The PDK used here is IHP SG13G2 with a modified .lib file: the timing, capacitance and power values were changed, while the .lef, .gds and wire RC files are unchanged. All results below are for the modified .lib, and differ from what the original PDK gives.

===== src/rtl/fp32_mul_pkg.sv =====
// Shared types and constants for the FP32 Multiply byte-stream bridge.
package fp32_mul_pkg;

  typedef enum logic [1:0] {
    LOAD  = 2'd0,
    ISSUE = 2'd1,
    WAIT  = 2'd2,
    SEND  = 2'd3
  } state_e;

  localparam logic [31:0] FP32_QNAN     = 32'h7FC0_0000;
  localparam int          OPERAND_BYTES = 8;
  localparam int          RESULT_BYTES  = 4;

endpackage


===== src/rtl/fp32_result_serializer.sv =====
// Holds a 32-bit result and hands it out MSB byte first over a valid/ready port.
module fp32_result_serializer
  import fp32_mul_pkg::*;
(
  input  logic        clock,
  input  logic        reset,
  input  logic        load_i,
  input  logic [31:0] res_i,
  input  logic        out_ready,
  output logic        out_valid,
  output logic [7:0]  out_byte,
  output logic        done_o
);

  logic [31:0] res_q, res_d;
  logic [1:0]  send_cnt_q, send_cnt_d;
  logic        valid_q, valid_d;
  logic        hs;

  assign hs        = valid_q & out_ready;
  assign done_o    = hs && (send_cnt_q == 2'(RESULT_BYTES - 1));
  assign out_valid = valid_q;
  assign out_byte  = res_q[31:24];

  always_comb begin
    res_d      = res_q;
    send_cnt_d = send_cnt_q;
    valid_d    = valid_q;
    if (load_i) begin
      res_d      = res_i;
      send_cnt_d = '0;
      valid_d    = 1'b1;
    end else if (hs) begin
      res_d = {res_q[23:0], 8'h00};
      if (done_o) begin
        send_cnt_d = '0;
        valid_d    = 1'b0;
      end else begin
        send_cnt_d = send_cnt_q + 2'd1;
      end
    end
  end

  always_ff @(posedge clock or posedge reset) begin
    if (reset) begin
      res_q      <= '0;
      send_cnt_q <= '0;
      valid_q    <= 1'b0;
    end else begin
      res_q      <= res_d;
      send_cnt_q <= send_cnt_d;
      valid_q    <= valid_d;
    end
  end

endmodule


===== src/rtl/fp32_mul_byte_bridge.sv =====
// Byte-stream front end for the FP32 Multiply core: gathers operands, issues them,
// and returns the result (or a timeout qNaN) as four bytes.
//   state | meaning
//   LOAD  | shifting in 8 operand bytes
//   ISSUE | operand pair offered to the core
//   WAIT  | waiting for the core result, bounded by TIMEOUT
//   SEND  | result bytes streaming out
module fp32_mul_byte_bridge
  import fp32_mul_pkg::*;
#(
  parameter int DATA_W  = 32,
  parameter int TIMEOUT = 255
) (
  input  logic              clock,
  input  logic              reset,
  input  logic              in_valid,
  input  logic [7:0]        in_byte,
  output logic              in_ready,
  output logic [DATA_W-1:0] io_a_bits,
  output logic [DATA_W-1:0] io_b_bits,
  output logic              io_in_valid,
  input  logic              io_in_ready,
  input  logic              io_out_valid,
  input  logic [DATA_W-1:0] io_out_bits,
  output logic              out_valid,
  output logic [7:0]        out_byte,
  input  logic              out_ready,
  output logic              busy,
  output logic              timeout_err
);

  state_e              state_q;
  logic [2:0]          byte_cnt_q;
  logic [7:0]          wait_cnt_q;
  logic [2*DATA_W-1:0] opnd_q;
  logic                timeout_err_q;

  logic              timeout_hit;
  logic              ser_load;
  logic [DATA_W-1:0] ser_res;
  logic              ser_done;

  assign in_ready    = (state_q == LOAD);
  assign io_in_valid = (state_q == ISSUE);
  assign busy        = (state_q != LOAD);
  assign timeout_err = timeout_err_q;
  assign io_a_bits   = opnd_q[2*DATA_W-1:DATA_W];
  assign io_b_bits   = opnd_q[DATA_W-1:0];

  assign timeout_hit = (state_q == WAIT) && !io_out_valid
                       && (wait_cnt_q == 8'(TIMEOUT - 1));
  // A core answering in the same cycle it accepts is captured straight from ISSUE.
  assign ser_load = ((state_q == ISSUE) && io_in_ready && io_out_valid)
                    || ((state_q == WAIT) && (io_out_valid || timeout_hit));
  assign ser_res  = timeout_hit ? FP32_QNAN : io_out_bits;

  always_ff @(posedge clock or posedge reset) begin
    if (reset) begin
      state_q       <= LOAD;
      byte_cnt_q    <= '0;
      wait_cnt_q    <= '0;
      opnd_q        <= '0;
      timeout_err_q <= 1'b0;
    end else begin
      case (state_q)
        LOAD: begin
          if (in_valid) begin
            opnd_q        <= {opnd_q[2*DATA_W-9:0], in_byte};
            timeout_err_q <= 1'b0;
            if (byte_cnt_q == 3'(OPERAND_BYTES - 1)) begin
              byte_cnt_q <= '0;
              state_q    <= ISSUE;
            end else begin
              byte_cnt_q <= byte_cnt_q + 3'd1;
            end
          end
        end
        ISSUE: begin
          if (io_in_ready) begin
            wait_cnt_q <= '0;
            state_q    <= io_out_valid ? SEND : WAIT;
          end
        end
        WAIT: begin
          if (io_out_valid) begin
            state_q <= SEND;
          end else if (timeout_hit) begin
            timeout_err_q <= 1'b1;
            state_q       <= SEND;
          end else begin
            wait_cnt_q <= wait_cnt_q + 8'd1;
          end
        end
        SEND: begin
          if (ser_done) state_q <= LOAD;
        end
        default: state_q <= LOAD;
      endcase
    end
  end

  fp32_result_serializer u_ser (
    .clock     (clock),
    .reset     (reset),
    .load_i    (ser_load),
    .res_i     (ser_res),
    .out_ready (out_ready),
    .out_valid (out_valid),
    .out_byte  (out_byte),
    .done_o    (ser_done)
  );

endmodule

===== config.mk =====
export PLATFORM = ihp-sg13g2
export DESIGN_NAME = fp32_mul_byte_bridge
export DESIGN_NICKNAME = d
export VERILOG_FILES = /design/src/rtl/fp32_mul_pkg.sv /design/src/rtl/fp32_result_serializer.sv /design/src/rtl/fp32_mul_byte_bridge.sv
export SDC_FILE = /design/constraint.sdc
export NUM_CORES = 1
export LEC_CHECK = 0
export BUFFER_PORTS_ARGS = -buffer_cell sg13g2_buf_4
export CAP_MARGIN = 20
export CORE_MARGIN = 22
export CORE_UTILIZATION = 50
export DETAILED_ROUTE_END_ITERATION = 16
export GPL_ROUTABILITY_DRIVEN = 0
export LIB_FILES = /design/modified/sg13g2_stdcell_typ_1p20V_25C.lib
export PLACE_DENSITY = 0.77
export SYNTH_ARGS = -nofsm -noshare
export SYNTH_HDL_FRONTEND = slang
export SYNTH_SLANG_ARGS = --single-unit

===== constraint.sdc =====
create_clock -name clock -period 2.6 [get_ports clock]
set_clock_uncertainty 0.2 [all_clocks]
set_input_delay 0.26 -clock clock [delete_from_list [all_inputs] [get_ports clock]]
set_output_delay 0.26 -clock clock [all_outputs]
set_load 0.005 [all_outputs]

===== ihp-sg13g2_excerpts/config.mk =====
# From ihp-sg13g2/config.mk (excerpt)
# The design's config.mk overrides what is set with ?=.
export DONT_USE_CELLS += \
sg13g2_lgcp_1 \
sg13g2_sighold \
sg13g2_slgcp_1 \
sg13g2_dfrbp_2
export CORE_MARGIN ?= 17.5
export PLACE_DENSITY ?= 0.65
export MIN_ROUTING_LAYER    ?= Metal2
export MAX_ROUTING_LAYER    ?= Metal5

===== ihp-sg13g2_excerpts/tech.lef =====
# From ihp-sg13g2/lef/sg13g2_tech.lef (excerpt)
LAYER Metal2
  TYPE ROUTING ;
  DIRECTION VERTICAL ;
  PITCH 0.48 ;
  WIDTH 0.20 ;
END Metal2
LAYER Metal3
  TYPE ROUTING ;
  DIRECTION HORIZONTAL ;
  PITCH 0.42 ;
  WIDTH 0.20 ;
END Metal3
LAYER Metal4
  TYPE ROUTING ;
  DIRECTION VERTICAL ;
  PITCH 0.48 ;
  WIDTH 0.20 ;
END Metal4
LAYER Metal5
  TYPE ROUTING ;
  DIRECTION HORIZONTAL ;
  PITCH 0.42 ;
  WIDTH 0.20 ;
END Metal5
# From ihp-sg13g2/lef/sg13g2_stdcell.lef (excerpt)
SITE CoreSite
  CLASS CORE ;
  SIZE 0.48 BY 3.78 ;
END CoreSite

===== ihp-sg13g2_excerpts/setRC.tcl =====
# From ihp-sg13g2/setRC.tcl (excerpt)
# Resistance in kohm and capacitance in pF, per um of wire. Final timing uses extracted values instead.
set_layer_rc -layer Metal2 -resistance 2.53519E-03 -capacitance 1.69121E-04
set_layer_rc -layer Metal3 -resistance 1.54329E-03 -capacitance 1.82832E-04
set_layer_rc -layer Metal4 -resistance 6.31424E-04 -capacitance 1.66454E-04
set_layer_rc -layer Metal5 -resistance 6.84051E-04 -capacitance 8.57431E-05
set_wire_rc -signal -resistance 2.07259E-03 -capacitance 1.73072E-04
set_wire_rc -clock -resistance 2.48603E-03 -capacitance 1.44812E-04

===== ihp-sg13g2_excerpts/modified/cells.lib =====
/* Modified .lib (not the original IHP SG13G2 values) */
/* An excerpt, not the whole library; the values are the modified ones that the flow read. Cells:
   for some kinds of gate, the type with the most total area after synthesis of run 1. Some cells of
   the worst setup path after layout of run 1 are included. Some of that path's arcs have their
   delay table, with only the index points near the path's slews and loads. Of an arc's conditions,
   only those that set its delay on the path are kept. The other tables are samples, cut to their
   first index points. Other cells, attributes and tables are omitted. */
/* /design/modified/sg13g2_stdcell_typ_1p20V_25C.lib (modified) */
library (sg13g2_stdcell_typ_1p20V_25C) {
  delay_model : table_lookup;
  capacitive_load_unit (1,pf);
  leakage_power_unit : "1pW";
  time_unit : "1ns";
  voltage_unit : "1V";
  nom_voltage : 1.2;
  power_lut_template (POWER_7x7ds1) {
    variable_1 : input_transition_time;
    variable_2 : total_output_net_capacitance;
  }
  lu_table_template (TIMING_DELAY_7x7ds1) {
    variable_1 : input_net_transition;
    variable_2 : total_output_net_capacitance;
  }
  power_lut_template (passive_POWER_7x1ds1) {
    variable_1 : input_transition_time;
  }
  cell (sg13g2_a21oi_1) {
    area : 9.072;
    cell_leakage_power : 165.992;
    pin (Y) {
      direction : "output";
      function : "!((A1*A2)+B1)";
      timing () {
        related_pin : "A1";
        timing_sense : negative_unate;
        timing_type : combinational;
        cell_rise (TIMING_DELAY_7x7ds1) {
          index_1 ("0.0966, 0.174");
          index_2 ("0.001, 0.0234");
          values ( \
            "0.0479475, 0.139367", \
            "0.0572462, 0.157378" \
          );
        }
      }
    }
    pin (A1) {
      direction : "input";
      capacitance : 0.0020796;
    }
    pin (A2) {
      direction : "input";
      capacitance : 0.00210415;
    }
    pin (B1) {
      direction : "input";
      capacitance : 0.00198602;
    }
  }
  cell (sg13g2_and2_1) {
    area : 9.072;
    cell_leakage_power : 115.592;
    pin (X) {
      direction : "output";
      function : "(A*B)";
      timing () {
        related_pin : "A";
        timing_sense : positive_unate;
        timing_type : combinational;
        cell_rise (TIMING_DELAY_7x7ds1) {
          index_1 ("0.0186, 0.0966, 0.174");
          index_2 ("0.001, 0.0234");
          values ( \
            "0.0609937, 0.124275", \
            "0.0906082, 0.154785", \
            "0.110042, 0.174979" \
          );
        }
      }
    }
    pin (A) {
      direction : "input";
      capacitance : 0.00183064;
    }
    pin (B) {
      direction : "input";
      capacitance : 0.00182601;
    }
  }
  cell (sg13g2_buf_1) {
    area : 7.2576;
    cell_leakage_power : 100.388;
    pin (X) {
      direction : "output";
      function : "A";
      timing () {
        related_pin : "A";
        timing_sense : positive_unate;
        timing_type : combinational;
        cell_rise (TIMING_DELAY_7x7ds1) {
          index_1 ("0.0186, 0.0966, 0.174");
          index_2 ("0.001, 0.0234, 0.039, 0.0648");
          values ( \
            "0.0412517, 0.0957114, 0.13188, 0.19158", \
            "0.0688687, 0.123859, 0.160086, 0.219693", \
            "0.086144, 0.141747, 0.177905, 0.237612" \
          );
        }
      }
    }
    pin (A) {
      direction : "input";
      capacitance : 0.00153911;
    }
  }
  cell (sg13g2_buf_4) {
    area : 14.5152;
    pin (X) {
      direction : "output";
      function : "A";
      timing () {
        related_pin : "A";
        timing_sense : positive_unate;
        timing_type : combinational;
        cell_rise (TIMING_DELAY_7x7ds1) {
          index_1 ("0.0186, 0.0966");
          index_2 ("0.001, 0.0936, 0.156");
          values ( \
            "0.058816, 0.121572, 0.15811", \
            "0.0934265, 0.157164, 0.193512" \
          );
        }
      }
    }
    pin (A) {
      direction : "input";
      capacitance : 0.00251746;
    }
  }
  cell (sg13g2_dfrbpq_1) {
    area : 48.9888;
    cell_leakage_power : 770.879;
    pin (Q) {
      direction : "output";
      function : "IQ";
      timing () {
        related_pin : "CLK";
        timing_sense : non_unate;
        timing_type : rising_edge;
        cell_rise (TIMING_DELAY_7x7ds1) {
          index_1 ("0.0186, 0.0966, 0.174");
          index_2 ("0.001, 0.0234, 0.039");
          values ( \
            "0.0797191, 0.112994, 0.135085", \
            "0.0988803, 0.132448, 0.154598", \
            "0.111972, 0.145478, 0.167622" \
          );
        }
      }
    }
    pin (CLK) {
      direction : "input";
      capacitance : 0.00199417;
      internal_power () {
        rise_power (passive_POWER_7x1ds1) {
          index_1 ("0.0186, 0.0966");
          values ( \
            "0.0100526, 0.00970106" \
          );
        }
      }
    }
    pin (D) {
      direction : "input";
      capacitance : 0.00102213;
    }
    pin (RESET_B) {
      direction : "input";
      capacitance : 0.0036624;
    }
    ff (IQ,IQN) {
      clear : "RESET_B'";
      clocked_on : "CLK";
      next_state : "D";
    }
  }
  cell (sg13g2_dlygate4sd3_1) {
    area : 16.3296;
    pin (X) {
      direction : "output";
      function : "A";
      timing () {
        related_pin : "A";
        timing_sense : positive_unate;
        timing_type : combinational;
        cell_rise (TIMING_DELAY_7x7ds1) {
          index_1 ("0.0186, 0.0966");
          index_2 ("0.001, 0.0234");
          values ( \
            "0.286392, 0.351053", \
            "0.320105, 0.384797" \
          );
        }
      }
    }
    pin (A) {
      direction : "input";
      capacitance : 0.00102119;
    }
  }
  cell (sg13g2_inv_1) {
    area : 5.4432;
    cell_leakage_power : 91.3546;
    pin (Y) {
      direction : "output";
      function : "!(A)";
      timing () {
        related_pin : "A";
        timing_sense : negative_unate;
        timing_type : combinational;
        cell_rise (TIMING_DELAY_7x7ds1) {
          index_1 ("0.0186, 0.0966");
          index_2 ("0.001, 0.0234");
          values ( \
            "0.0172743, 0.0713134", \
            "0.0334601, 0.106998" \
          );
        }
      }
    }
    pin (A) {
      direction : "input";
      capacitance : 0.00200722;
    }
  }
  cell (sg13g2_mux2_1) {
    area : 18.144;
    cell_leakage_power : 236.485;
    pin (X) {
      direction : "output";
      function : "(!S*A0)+(S*A1)";
      timing () {
        related_pin : "A0";
        timing_sense : positive_unate;
        timing_type : combinational;
        cell_rise (TIMING_DELAY_7x7ds1) {
          index_1 ("0.0186, 0.0966, 0.174");
          index_2 ("0.001, 0.0234");
          values ( \
            "0.0583219, 0.110455", \
            "0.0845385, 0.136917", \
            "0.102379, 0.155416" \
          );
        }
      }
      internal_power () {
        related_pin : "S";
        rise_power (POWER_7x7ds1) {
          index_1 ("0.0186, 0.0966");
          index_2 ("0.001, 0.0234");
          values ( \
            "0.00780602, 0.00813334", \
            "0.00772747, 0.00803819" \
          );
        }
      }
    }
    pin (A0) {
      direction : "input";
      capacitance : 0.00264152;
    }
    pin (A1) {
      direction : "input";
      capacitance : 0.00274038;
    }
    pin (S) {
      direction : "input";
      capacitance : 0.00479779;
    }
  }
  cell (sg13g2_nand2_1) {
    area : 7.2576;
    cell_leakage_power : 76.3709;
    pin (Y) {
      direction : "output";
      function : "!(A*B)";
      timing () {
        related_pin : "B";
        timing_sense : negative_unate;
        timing_type : combinational;
        cell_fall (TIMING_DELAY_7x7ds1) {
          index_1 ("0.0186, 0.0966");
          index_2 ("0.001, 0.0234");
          values ( \
            "0.0269969, 0.0986948", \
            "0.0459647, 0.127096" \
          );
        }
      }
      internal_power () {
        related_pin : "B";
        rise_power (POWER_7x7ds1) {
          index_1 ("0.0186, 0.0966");
          index_2 ("0.001, 0.0234, 0.039");
          values ( \
            "0.00203324, 0.00218702, 0.0021613", \
            "0.00187423, 0.00204513, 0.00205055" \
          );
        }
      }
    }
    pin (A) {
      direction : "input";
      capacitance : 0.00210673;
    }
    pin (B) {
      direction : "input";
      capacitance : 0.00217403;
    }
  }
  cell (sg13g2_nor2_1) {
    area : 7.2576;
    cell_leakage_power : 113.605;
    pin (Y) {
      direction : "output";
      function : "!(A+B)";
      timing () {
        related_pin : "A";
        timing_sense : negative_unate;
        timing_type : combinational;
        cell_rise (TIMING_DELAY_7x7ds1) {
          index_1 ("0.0186, 0.0966, 0.174");
          index_2 ("0.001, 0.0234");
          values ( \
            "0.0281051, 0.115854", \
            "0.0439591, 0.136707", \
            "0.0525736, 0.154901" \
          );
        }
      }
    }
    pin (A) {
      direction : "input";
      capacitance : 0.00264539;
    }
    pin (B) {
      direction : "input";
      capacitance : 0.00253958;
    }
  }
  cell (sg13g2_o21ai_1) {
    area : 9.072;
    cell_leakage_power : 181.095;
    pin (Y) {
      direction : "output";
      function : "!((A1+A2)*B1)";
      timing () {
        related_pin : "B1";
        timing_sense : negative_unate;
        timing_type : combinational;
        when : "(!A1 * A2)";
        cell_rise (TIMING_DELAY_7x7ds1) {
          index_1 ("0.0186, 0.0966, 0.174");
          index_2 ("0.001, 0.0234, 0.039");
          values ( \
            "0.0183479, 0.0727041, 0.109306", \
            "0.0349944, 0.103079, 0.140477", \
            "0.0437586, 0.128415, 0.168876" \
          );
        }
      }
    }
    pin (A1) {
      direction : "input";
      capacitance : 0.00306811;
    }
    pin (A2) {
      direction : "input";
      capacitance : 0.00303995;
    }
    pin (B1) {
      direction : "input";
      capacitance : 0.00292076;
    }
  }
  cell (sg13g2_or4_1) {
    area : 14.5152;
    cell_leakage_power : 157.618;
    pin (X) {
      direction : "output";
      function : "(A+B+C+D)";
      timing () {
        related_pin : "A";
        timing_sense : positive_unate;
        timing_type : combinational;
        cell_rise (TIMING_DELAY_7x7ds1) {
          index_1 ("0.0186, 0.0966");
          index_2 ("0.001, 0.0234");
          values ( \
            "0.0452585, 0.091918", \
            "0.0741221, 0.120679" \
          );
        }
      }
    }
    pin (A) {
      direction : "input";
      capacitance : 0.00214792;
    }
    pin (B) {
      direction : "input";
      capacitance : 0.00207263;
    }
    pin (C) {
      direction : "input";
      capacitance : 0.00204544;
    }
    pin (D) {
      direction : "input";
      capacitance : 0.0019773;
    }
  }
  cell (sg13g2_xnor2_1) {
    area : 14.5152;
    cell_leakage_power : 356.424;
    pin (Y) {
      direction : "output";
      function : "!(A^B)";
      timing () {
        related_pin : "A";
        timing_sense : non_unate;
        timing_type : combinational;
        cell_rise (TIMING_DELAY_7x7ds1) {
          index_1 ("0.0186, 0.0966");
          index_2 ("0.001, 0.0234");
          values ( \
            "0.0310058, 0.106257", \
            "0.0467045, 0.124592" \
          );
        }
      }
    }
    pin (A) {
      direction : "input";
      capacitance : 0.00404769;
    }
    pin (B) {
      direction : "input";
      capacitance : 0.00366358;
    }
  }
}

The following results are with the modified .lib, not the original.
# Yosys cells after proc, flatten, opt, wreduce, memory -nomap -nowiden
# Cells that the tools add are included.
# op_classes
n_eq_ne,14
shifts,0
add_sub_neg,3
n_mul,0
n_mux,26
order_cmp,0
div,0
n_reduce_logical,20
bitwise,1
# ops
operator,n
2-to-1 mux 32 bit,3
2-to-1 mux 8 bit,3
2-to-1 mux 2 bit,9
one-hot mux 8 bit (2 select lines),1
inequality test 2 bit (second input constant),5
nonzero test 2 bit,5
adder 8 x 1 -> 8 bit (second input constant),1
== test 8 bit (second input constant),1
one-hot mux 2 bit (4 select lines),1
AND reduction 4 bit,2
2-to-1 mux 1 bit,7
== test 2 bit (second input constant),3
logical AND 1 bit,6
AND reduction 5 bit,1
inequality test 2 x 1 -> 1 bit (second input constant),2
AND reduction 2 bit,2
adder 3 x 1 -> 3 bit (second input constant),1
== test 3 bit (second input constant),1
2-to-1 mux 3 bit,1
inequality test 3 bit (second input constant),1
adder 2 x 1 -> 2 bit (second input constant),1
== test 2 x 1 -> 1 bit (second input constant),1
logical NOT 2 bit,1
logical OR 1 bit,2
other kinds (3),3
# word_totals
inputBits,46
rom_bits,0
regBits,113
mem_bits_rw,0
mem_count,0
latchBits,0

# Longest topological paths before layout
# Gate-level depths: netlist of run 1.
# logic_depth
depth_word,8
ltp_mapped,9
ltp_nobuf,4

# Modules after synthesis
# A second synthesis of run 1 with hierarchy kept.
# unflattened
cells_unflattened,403
hier_area_um2,9471.0
# by_module_without_submodules
mod,cells_per_inst,instances,area_per_inst_um2
fp32_mul_byte_bridge,268,1,6350.2
fp32_result_serializer,135,1,3120.8

# Worst setup path after synthesis of run 1
# OpenSTA, ideal clock, no wires.
# synth_path
kind,input to register
from,input io_out_valid
to,register u_ser.res_q[10]
setup_time_ns,0.060
arrival_time_ns,0.757
cell_stages,8
n_path_buf,4
setup_slack_ns,1.583
t_required_ns,2.340
path_cell_list,buf_1 > inv_1 > a21oi_1 > buf_2 > a21oi_1 > buf_4 > buf_16 > mux2_1
# synth_between
elab_chain_cells,7
# synth_lines
element,line,text
from (decl),fp32_mul_byte_bridge.sv:23,"input logic io_out_valid,"
logical NOT 1 bit,fp32_mul_byte_bridge.sv:50,assign timeout_hit = (state_q == WAIT) && !io_out_valid
logical AND 1 bit,fp32_mul_byte_bridge.sv:50,
logical AND 1 bit,fp32_mul_byte_bridge.sv:51,&& (wait_cnt_q == 8'(TIMEOUT - 1));
logical OR 1 bit,fp32_mul_byte_bridge.sv:54,|| ((state_q == WAIT) && (io_out_valid || timeout_hit));
logical AND 1 bit,fp32_mul_byte_bridge.sv:54,
logical OR 1 bit,fp32_mul_byte_bridge.sv:54,
2-to-1 mux 32 bit or nonzero test 2 bit (tied branches),n/a,
to (signal assigned),fp32_result_serializer.sv:50,res_q <= res_d;
to (decl),fp32_result_serializer.sv:15,"logic [31:0] res_q, res_d;"
# Parallel ways exist; a longest one is shown, timed or not.
# A chain may end at the register's enable or synchronous reset.

# Worst setup path in the final report of run 1
# layout_path
from,input io_in_ready
to,register u_ser.res_q[7]
# layout_between
elab_chain_cells,4
# layout_lines
element,line,text
from (decl),fp32_mul_byte_bridge.sv:22,"input logic io_in_ready,"
logical AND 1 bit * (2 in series),fp32_mul_byte_bridge.sv:53,assign ser_load = ((state_q == ISSUE) && io_in_ready && io_out_valid)
logical OR 1 bit *,fp32_mul_byte_bridge.sv:54,
2-to-1 mux 32 bit or nonzero test 2 bit (tied branches),n/a,
# Mark *: on every way between the ends. The rest lies on a longest branch, timed or not.

# The excerpt's cells in the synthesized netlist of run 1
# synth_cell_usage
cell,n,area_um2
dfrbpq_1,113,5535.7
mux2_1,96,1741.8
nand2_1,32,232.2
o21ai_1,25,226.8
a21oi_1,21,190.5
buf_1,25,181.4
and2_1,13,117.9
inv_1,20,108.9
buf_4,5,72.6
nor2_1,10,72.6
xnor2_1,4,58.1
or4_1,3,43.5
types not in the excerpt (17),54,653.0
total,421,9235.1

# Worst setup path after layout of run 1, arc by arc
# Extracted parasitics: loads include the wires, and delays are computed at the effective capacitance, not at the whole load.
# layout_launch
kind,input to register
input_arrival_ns,0.2600
# layout_arcs
cell,pins,edge_in_out,input_wire_delay_ns,input_transition_ns,output_load_pF,cell_delay_ns
dlygate4sd3_1,A->X,rise->rise,0.0000,0.0000,0.0036,0.2860
buf_4,A->X,rise->rise,0.0000,0.0305,0.0074,0.0685
nand3b_1,B->Y,rise->fall,0.0001,0.0212,0.0139,0.1043
a21oi_1,A1->Y,fall->rise,0.0001,0.1052,0.0208,0.1304
buf_1,A->X,rise->rise,0.0004,0.1320,0.0443,0.1798
buf_1,A->X,rise->rise,0.0010,0.1539,0.0254,0.1417
nand2_1,B->Y,rise->fall,0.0002,0.0916,0.0070,0.0665
o21ai_1,B1->Y,fall->rise,0.0001,0.0438,0.0045,0.0330
dlygate4sd3_1,A->X,rise->rise,0.0000,0.0587,0.0040,0.3124
# layout_capture
arrival_time_ns,1.5845
t_required_ns,2.6336
setup_slack_ns,1.0491

The following results are with the modified .lib, not the original.
==> results.yml, run 1 <==
outcome:
  status: "finished, violations left"
  violations: "hold timing, fanout limit"
floorplanning:
  ioPinCount: 123
  start_util_pct: 51.57
  coreArea_um2: 17910
  dieArea_um2: 32370
  tap_cells: 0
  die_x_um: 179.9
  fp.dieH_um: 179.9
  rows: 35
grt:
  grt_max_degree: 17
  grt_util_all_layers_pct: 9.284
  antenna_found_initial: 1
  grt_pass1_vias: 4505
  grt_overflow: 0
  grt_pass1_wl_um: 33210
timing:
  fmax_mhz: 644.8
  tightest_slew_ps: 231.0
  tns_ps: 0
  maxSlewHeadroom_pct: 90.79
  timing_hold_violations_final: 25
  drv_fanout: 1
  period_needed_ps: 1551
  grt_setup_unrepaired: "false"
  drv_slew: 0
  whs_ps: -13.86
  setup_viol: 0
  finalCritPeriodShare_pct: 59.65
cells_and_area:
  layout_common_cells: "155 x buf_4, 148 x dlygate4sd3_1, 113 x dfrbpq_1"
  diodes: 0
  area_growth_pct: 54.46
  nets: 792
  final_common_cell: "buf_4"
  fillCellCount: 606
  drive_above_1_share_pct: 22.66
  stdcell_area_um2: 14260
  instances_no_fill: 759
  final_util_pct: 79.66
clocking:
  postCtsSetupBuffers: 0
  root_buffer: "buf_4"
  cts_made_buffers: 49
  clk_latency_ps: 310
  cts_sinks: 113
  cts_buffer_depth: 3
  clk_pin_slew_ps: 30
  cts-htree-levels: 5
  cts_tree: "done"
drt:
  totalWireLength_um: 22720
  drc: 0
  ant_nets: 0
  vias: 4315
  first_pass_iters: 4
  viasPerCell: 5.685
  wire_per_inst_um: 29.93
  drtIter0Drc: 240
setup_path:
  crit_fanout: 8
  crit_arrival_ps: 1580
  crit_start: "io_in_ready"
  worstPathRequired_ps: 2630
  r2r-start: "wait_cnt_q[6]"
  startpoint_type: "input port"
  crit_type: "input port to register"
  crit_path_end_kind: "register"
worst_hold_path:
  worstHoldStart: "opnd_q[39]"
  holdCritPathClass: "register to register"
synth:
  ys_seq_area_share_pct: 59.94
  syn-instance-count: 421
  yosys_warnings: 1
  ys_seq_elements: 113
  avgSynthCellArea_um2: 21.94
  synth_compound_area_share_pct: 6.894
  synth_mux_area_share_pct: 18.86
  synth-simple-area-share_pct: 7.603
  synth_fp_nets: 467
  synth_cell_types: 29
  synthXorXnorAreaFrac_pct: 0.7859
  syn_area_um2: 9235
  synth_comb_area_leader: "multiplexers"
placed_design:
  dpl_cell_area_um2: 10910
  io_buffers: 122
  dp_hpwl_um: 13800
  placed_cells: 547
pwr:
  leakagePower_nw: 401.2
  vdd_drop_max_mv: 4.594
  power.density_nw_per_um2: 456.5
flow_run:
  cap_viol_max_count: 0
==> Yosys cell counts (all sizes together) <==
cell	instances	share of area, %
nor3	3	0.29
xor2	1	0.16
nand3b	1	0.14
nor2	10	0.79
nand2b	2	0.20
or4	3	0.47
a21oi	21	2.1
nor4	1	0.24
dfrbpq	113	60
and2	13	1.3
and4	1	0.16
nand2	32	2.5
a22oi	6	0.70
a21o	11	1.5
buf	43	4.7
nand4	4	0.47
inv	20	1.2
mux2	96	19
o21ai	25	2.5
nand3	6	0.59
a221oi	1	0.16
nor2b	2	0.20
or3	1	0.14
and3	1	0.14
xnor2	4	0.63
==> cell families after synthesis <==
logic type,after synthesis
AOI/OAI and AO/OA,64
xor gates and xnor gates,5
buffers and inverters,63
DFF,113
muxes,96
and+or+nand+nor,80
==> worst max-delay path, stage by stage <==
cell           delay, ps
dlygate4sd3_1        290
buf_4                 70
nand3b_1             100
a21oi_1              130
buf_1                180
buf_1                140
nand2_1               70
o21ai_1               30
dlygate4sd3_1        310
==> sequential cells by signal, summed over array words and instances, names as in the netlist <==
| register | cells |
|---|---|
| byte_cnt_q | 3 |
| state_q | 2 |
| timeout_err | 1 |
| u_ser.out_valid | 1 |
| u_ser.res_q | 32 |
| wait_cnt_q | 8 |
| u_ser.send_cnt_q | 2 |
| opnd_q | 64 |
==> repair_timing <==
item / CTS / global route
endpoints found under the setup margin: 0 / 0
hold buffers: 123 / 25
endpoints found under the hold margin: 115 / 17
gates resized for setup: 0 / 0
==> through the flow <==
step                setup WS (ps)  total power, mW
floorplan                   950.6            4.017
global placement             1271            4.616
detailed placement           1239            4.664
CTS                          1101            6.290
global route                975.2            6.837
finish                       1049            6.512
==> final cells by class <==
class | instances | area (um^2) | area share, %
inverters | 20 | 108.9 | 0.7632
clock buffers | 49 | 856.4 | 6.004
repair buffers | 317 | 4529 | 31.75
multi-input cells | 245 | 3153 | 22.11
clock inverters | 15 | 81.65 | 0.5724
flip-flops and latches | 113 | 5536 | 38.81
==> worst paths after layout <==
| kind | endpoint | slack (ps) | cells after the start |
|---|---|---|---|
| setup / recovery | u_ser.res_q[7] | 1050 | 9 |
| hold / removal | opnd_q[47] | -10 | 1 |
| setup reg to reg | u_ser.res_q[20] | 1160 | 6 |
| hold reg to reg | opnd_q[47] | -10 | 1 |
| max in group asynchronous | u_ser.res_q[26] | 1310 | 7 |
| min in group asynchronous | u_ser.res_q[16] | 280 | 3 |
==> routing by layer <==
metal / up-vias / global-route usage (%) / wire (um) / part of all wire [%]
Metal1: 2208 / - / - / -
Metal2: 2012 / 26.36 / 13570 / 60
Metal3: 93 / 12.47 / 8551 / 38
Metal4: 2 / 0 / 590 / 2.6
Metal5: - / 0 / 11 / 0.048
==> where the power goes <==
group          internal, mW  switching [mW]
Sequential             3.00           0.299
Clock                 0.733           0.463
Combinational          1.35           0.663
Power figures use the tool's default switching activity.
==> run 2: changes to the inputs <==
==> constraint.sdc (replaced) <==
create_clock -name clock -period 1.6 [get_ports clock]
set_clock_uncertainty 0.2 [all_clocks]
set_input_delay 0.16 -clock clock [delete_from_list [all_inputs] [get_ports clock]]
set_output_delay 0.16 -clock clock [all_outputs]
set_load 0.005 [all_outputs]
The following results are with the modified .lib, not the original.
==> results.yml, run 2 (synthesis gave the netlist of run 1 again) <==
setup_path:
  crit_fanout: 7
  crit_type: "input port to register"
  max_stage_delay_ps: 310
  worstPathRequired_ps: 1640
  r2r_slack_ps: 50
  startpoint_type: "input port"
  path_cells: "dlygate4sd3_1, buf_4, nand3b_1, a21oi_1, buf_1, buf_1, nand2_1, o21ai_1, dlygate4sd3_1"
  crit_arrival_ps: 1580
  slowest_stage: "dlygate4sd3_1"
  crit_path_end_kind: "register"
clocking:
  cts.repair.resized: 0
  root_buffer: "buf_4"
  cts_buffer_depth: 3
  cts-htree-levels: 5
  clk_pin_slew_ps: 30
  cts_sinks: 113
  cts_tree: "done"
  clk_latency_ps: 300
  cts_made_buffers: 49
timing:
  drv_slew: 0
  setup_viol: 0
  tightest_slew_ps: 244.9
  drv_fanout: 1
  maxSlewHeadroom_pct: 90.23
  tns_ps: 0
  timing_hold_violations_final: 27
  finalCritPeriodShare_pct: 96.67
  period_needed_ps: 1547
  fmax_mhz: 646.5
  timing.final.ws_setup_ps: 53.22
  whs_ps: -12.16
grt:
  antenna_found_initial: 0
  grt_overflow: 0
  grt_max_degree: 17
  grt_pass1_vias: 4550
  grt_pass1_wl_um: 33650
  grt_util_all_layers_pct: 9.389
cells_and_area:
  layout_common_cells: "155 x buf_4, 146 x dlygate4sd3_1, 113 x dfrbpq_1"
  diodes: 0
  regMostFlops: "opnd_q"
  area_growth_pct: 54.68
  top_regs: "opnd_q (64), u_ser.res_q (32), wait_cnt_q (8)"
  nets: 797
  drive_above_1_share_pct: 22.64
  instances_no_fill: 764
  fillCellCount: 614
  largest_reg_flops: 64
  stdcell_area_um2: 14280
  final_common_cell: "buf_4"
placed_design:
  io_buffers: 122
  dpl_cell_area_um2: 10930
  place_ws_ps: 325.9
  placed_cells: 550
  dp_hpwl_um: 14120
drt:
  viasPerCell: 5.704
  totalWireLength_um: 22930
  ant_nets: 0
  vias: 4358
  wl_metal4_um: 624
  wire_per_inst_um: 30.01
  drc: 0
  drtIter0Drc: 271
  wl_metal3_um: 8684
  first_pass_iters: 4
  wl_metal2_um: 13620
floorplanning:
  tap_cells: 0
  fp.dieH_um: 179.9
  rows: 35
  die_x_um: 179.9
  ioPinCount: 123
  dieArea_um2: 32370
  start_util_pct: 51.57
  coreArea_um2: 17910
worst_hold_path:
  holdCritPathClass: "register to register"
pwr:
  vdd_drop_max_mv: 8.992
  power.density_nw_per_um2: 740.6
  leakagePower_nw: 395.8
outcome:
  status: "finished, violations left"
  violations: "hold timing, fanout limit"
flow_run:
  cap_viol_max_count: 0
run 2: cell types whose count changed in the layout (fill, tap and decap cells not counted), sizes merged:
cell,change
dlygate4sd3,-2
buf,+7
run 2: layer usage:
layer / track usage [%] / vias to the layer above / share of wire, %
Metal1: - / 2203 / -
Metal2: 26.13 / 2049 / 59
Metal3: 12.94 / 106 / 38
Metal4: 0.1000 / 0 / 2.7
Metal5: 0 / - / 0
run 2: path summary, 6_finish.rpt:
kind / startpoint / to / cells after the start
hold / removal: opnd_q[33] / opnd_q[33] / 1
setup / recovery: io_in_ready / u_ser.res_q[3] / 9
max in group asynchronous: reset / u_ser.res_q[29] / 6
hold reg to reg: opnd_q[33] / opnd_q[33] / 1
min in group asynchronous: reset / opnd_q[21] / 3
setup reg to reg: wait_cnt_q[3] / u_ser.res_q[8] / 7
run 2: worst max-delay path, delay by kind of cell:
family / cells / cell delay (ps)
AO/OA/AOI/OAI: 2 / 200
buffers and inverters: 5 / 990
AND/OR/NAND/NOR: 2 / 230
run 2: cell type report:
class	instances	area (um^2)	area share [%]
sequential	113	5536	38.75
timing repair buffer	322	4549	31.84
multi-input combinational	245	3153	22.08
clock buffer	49	856.4	5.995
inverter	20	108.9	0.7621
clock inverter	15	81.65	0.5716
run 2: power breakdown:
| group | total [mW] | internal (mW) | switching, mW |
|---|---|---|---|
| Sequential | 5.37 | 4.88 | 0.489 |
| Combinational | 3.28 | 2.19 | 1.09 |
| Clock | 1.94 | 1.19 | 0.744 |
| Total | 10.6 | 8.26 | 2.32 |
run 2: stage by stage:
| stage | util, % | total power [mW] |
|---|---|---|
| 2_1_floorplan | - | 6.527 |
| 3_3_place_gp | 61.05 | 7.492 |
| 3_5_place_dp | 61.05 | 7.583 |
| 4_1_cts | 77.60 | 10.24 |
| 5_1_grt | 79.77 | 11.11 |
| 6_report | 79.77 | 10.58 |
run 2: timing repair:
action | in CTS | in global routing
setup buffers | 0 | 4
endpoints found under the hold margin | 122 | 22
hold buffers | 124 | 22
endpoints found under the setup margin | 0 | 6
==> run 3: changes to the inputs <==
--- a/config.mk
+++ b/config.mk
@@ -8,11 +8,12 @@
 export BUFFER_PORTS_ARGS = -buffer_cell sg13g2_buf_4
 export CAP_MARGIN = 20
 export CORE_MARGIN = 22
-export CORE_UTILIZATION = 50
+export CORE_UTILIZATION = 35
 export DETAILED_ROUTE_END_ITERATION = 16
 export GPL_ROUTABILITY_DRIVEN = 0
+export GPL_TIMING_DRIVEN = 0
 export LIB_FILES = /design/modified/sg13g2_stdcell_typ_1p20V_25C.lib
-export PLACE_DENSITY = 0.77
+export PLACE_DENSITY = 0.57
 export SYNTH_ARGS = -nofsm -noshare
 export SYNTH_HDL_FRONTEND = slang
 export SYNTH_SLANG_ARGS = --single-unit
The following results are with the modified .lib, not the original.
==> results.yml, run 3 (synthesis gave the netlist of run 1 again) <==
setup_path:
  r2r_slack_ps: 110
  critPathBufInv: 8
  critPathCapture: "u_ser.res_q[5]"
  r2r-start: "state_q[0]"
  crit_arrival_ps: 1480
  crit_type: "register to register"
  crit_fanout: 8
  crit_start: "state_q[0]"
  r2r_cells: 12
  path_cells: "buf_2, nand2b_1, buf_2, a21oi_1, buf_2, buf_1, a21o_1, buf_4, buf_2, buf_8, o21ai_1, dlygate4sd3_1"
  startpoint_type: "register"
  max_stage_delay_ps: 310
  path_delay_family: "buffers and inverters"
  cp_common_cell: "buf_2"
  slowest_stage: "dlygate4sd3_1"
  path_depth: 12
  worstPathRequired_ps: 1590
  rr_endpoint: "u_ser.res_q[5]"
  crit_path_end_kind: "register"
floorplanning:
  fp.dieH_um: 206.4
  tap_cells: 0
  rows: 42
  die_x_um: 206.4
  ioPinCount: 123
  coreArea_um2: 25760
  start_util_pct: 35.86
  dieArea_um2: 42620
timing:
  drv_slew: 0
  period_needed_ps: 1489
  finalCritPeriodShare_pct: 93.05
  drv_fanout: 1
  timing_hold_violations_final: 16
  grt_setup_unrepaired: "false"
  setup_viol: 0
  fmax_mhz: 671.7
  maxSlewHeadroom_pct: 90.97
  tightest_slew_ps: 226.4
  whs_ps: -15.17
cells_and_area:
  top_regs: "opnd_q (64), u_ser.res_q (32), wait_cnt_q (8)"
  nets: 828
  final_common_cell: "dlygate4sd3_1"
  layout_common_cells: "148 x dlygate4sd3_1, 126 x buf_4, 113 x dfrbpq_1"
  area_growth_pct: 65.60
  fillCellCount: 1261
  instances_no_fill: 795
  drive_above_1_share_pct: 23.90
  regMostFlops: "opnd_q"
  largest_reg_flops: 64
  stdcell_area_um2: 15290
  diodes: 0
clocking:
  clk_latency_ps: 250
  cts-htree-levels: 5
  cts_sinks: 113
  cts_tree: "done"
  clk_pin_slew_ps: 20
  cts_buffer_depth: 3
  postCtsSetupBuffers: 0
  root_buffer: "buf_8"
  cts_made_buffers: 49
pwr:
  leakagePower_nw: 790.7
  p_seq_share_pct: 43.6
  p_comb_share_pct: 29.3
  vdd_drop_max_mv: 9.246
  power_frac_clock_pct: 27.1
  p_sw_share_pct: 19.98
  p_int_mw: 9.600
  power.density_nw_per_um2: 784.5
  switchingPower_mw: 2.397
placed_design:
  io_buffers: 121
  placed_cells: 583
  dp_hpwl_um: 15360
  dpl_cell_area_um2: 11290
drt:
  wire_per_inst_um: 27.85
  drc: 0
  vias: 4319
  ant_nets: 0
  drtIter0Drc: 134
  totalWireLength_um: 22140
  first_pass_iters: 4
  viasPerCell: 5.433
grt:
  grt_pass1_vias: 4716
  grt_max_degree: 17
  grt_overflow: 0
  grt_util_all_layers_pct: 7.059
  antenna_found_initial: 0
  grt_pass1_wl_um: 33900
outcome:
  status: "finished, violations left"
  violations: "hold timing, fanout limit"
worst_hold_path:
  holdCritPathClass: "register to register"
  worstHoldStart: "opnd_q[24]"
flow_run:
  cap_viol_max_count: 0
==> run 3: worst register-to-register path, stage delays in order (launching register included) <==
cell and delay, ps:
dfrbpq_1 80, buf_2 70, nand2b_1 60, buf_2 90, a21oi_1 50, buf_2 70, buf_1 140, a21o_1 70
buf_4 70, buf_2 110, buf_8 80, o21ai_1 40, dlygate4sd3_1 310
==> run 3: timing repair <==
action | CTS | global route
hold buffers | 130 | 18
setup endpoints to repair | 0 | 3
gates resized for setup | 0 | 1
hold endpoints to repair | 110 | 16
==> run 3: how the worst min path moves through the flow <==
stage	endpoint	slack [ps]	cells past startpoint
2_1_floorplan	byte_cnt_q[2]	-70	1
3_3_place_gp	byte_cnt_q[2]	-70	1
3_5_place_dp	byte_cnt_q[1]	-60	1
4_1_cts	u_ser.res_q[0]	-40	2
5_1_grt	opnd_q[32]	0.1	1
6_report	opnd_q[32]	-20	1
==> run 3: through the flow <==
step	setup WS, ps	hold WS [ps]	util, %	TNS (ps)	power, mW
floorplan	50.64	-74.12	-	0	6.527
global route	4.468	0.09870	59.38	0	12.63
detailed placement	161.7	-63.21	43.83	0	7.780
CTS	58.11	-44.55	58.23	0	11.90
finish	111.2	-15.17	59.38	0	12.00
global placement	-578.0	-69.24	42.67	-62870	7.677
==> run 3: layout make-up <==
class,count,area [um^2],area share [%]
buffer,43,437.3,2.859
clock buffer,49,1504,9.835
clock inverter,15,81.65,0.5339
inverter,20,108.9,0.7118
multi-input combinational,245,3153,20.62
sequential,113,5536,36.20
timing repair buffer,310,4473,29.24
==> run 3: power by group through the flow <==
stage | clock [mW] | sequential, mW | combinational (mW)
finish | 3.25 | 5.23 | 3.52
global route | 3.44 | 5.34 | 3.85
CTS | 3.28 | 5.25 | 3.37
detailed placement | 0 | 5.33 | 2.45
global placement | 0 | 5.32 | 2.35
floorplan | 0 | 5.21 | 1.31
==> run 3: routing by layer <==
metal | track usage (%) | routed length [um] | up-vias
Metal1 | - | - | 2284
Metal2 | 18.04 | 12480 | 1990
Metal3 | 10.93 | 9410 | 45
Metal4 | 0.08375 | 244 | 0
Metal5 | 0 | 0 | -
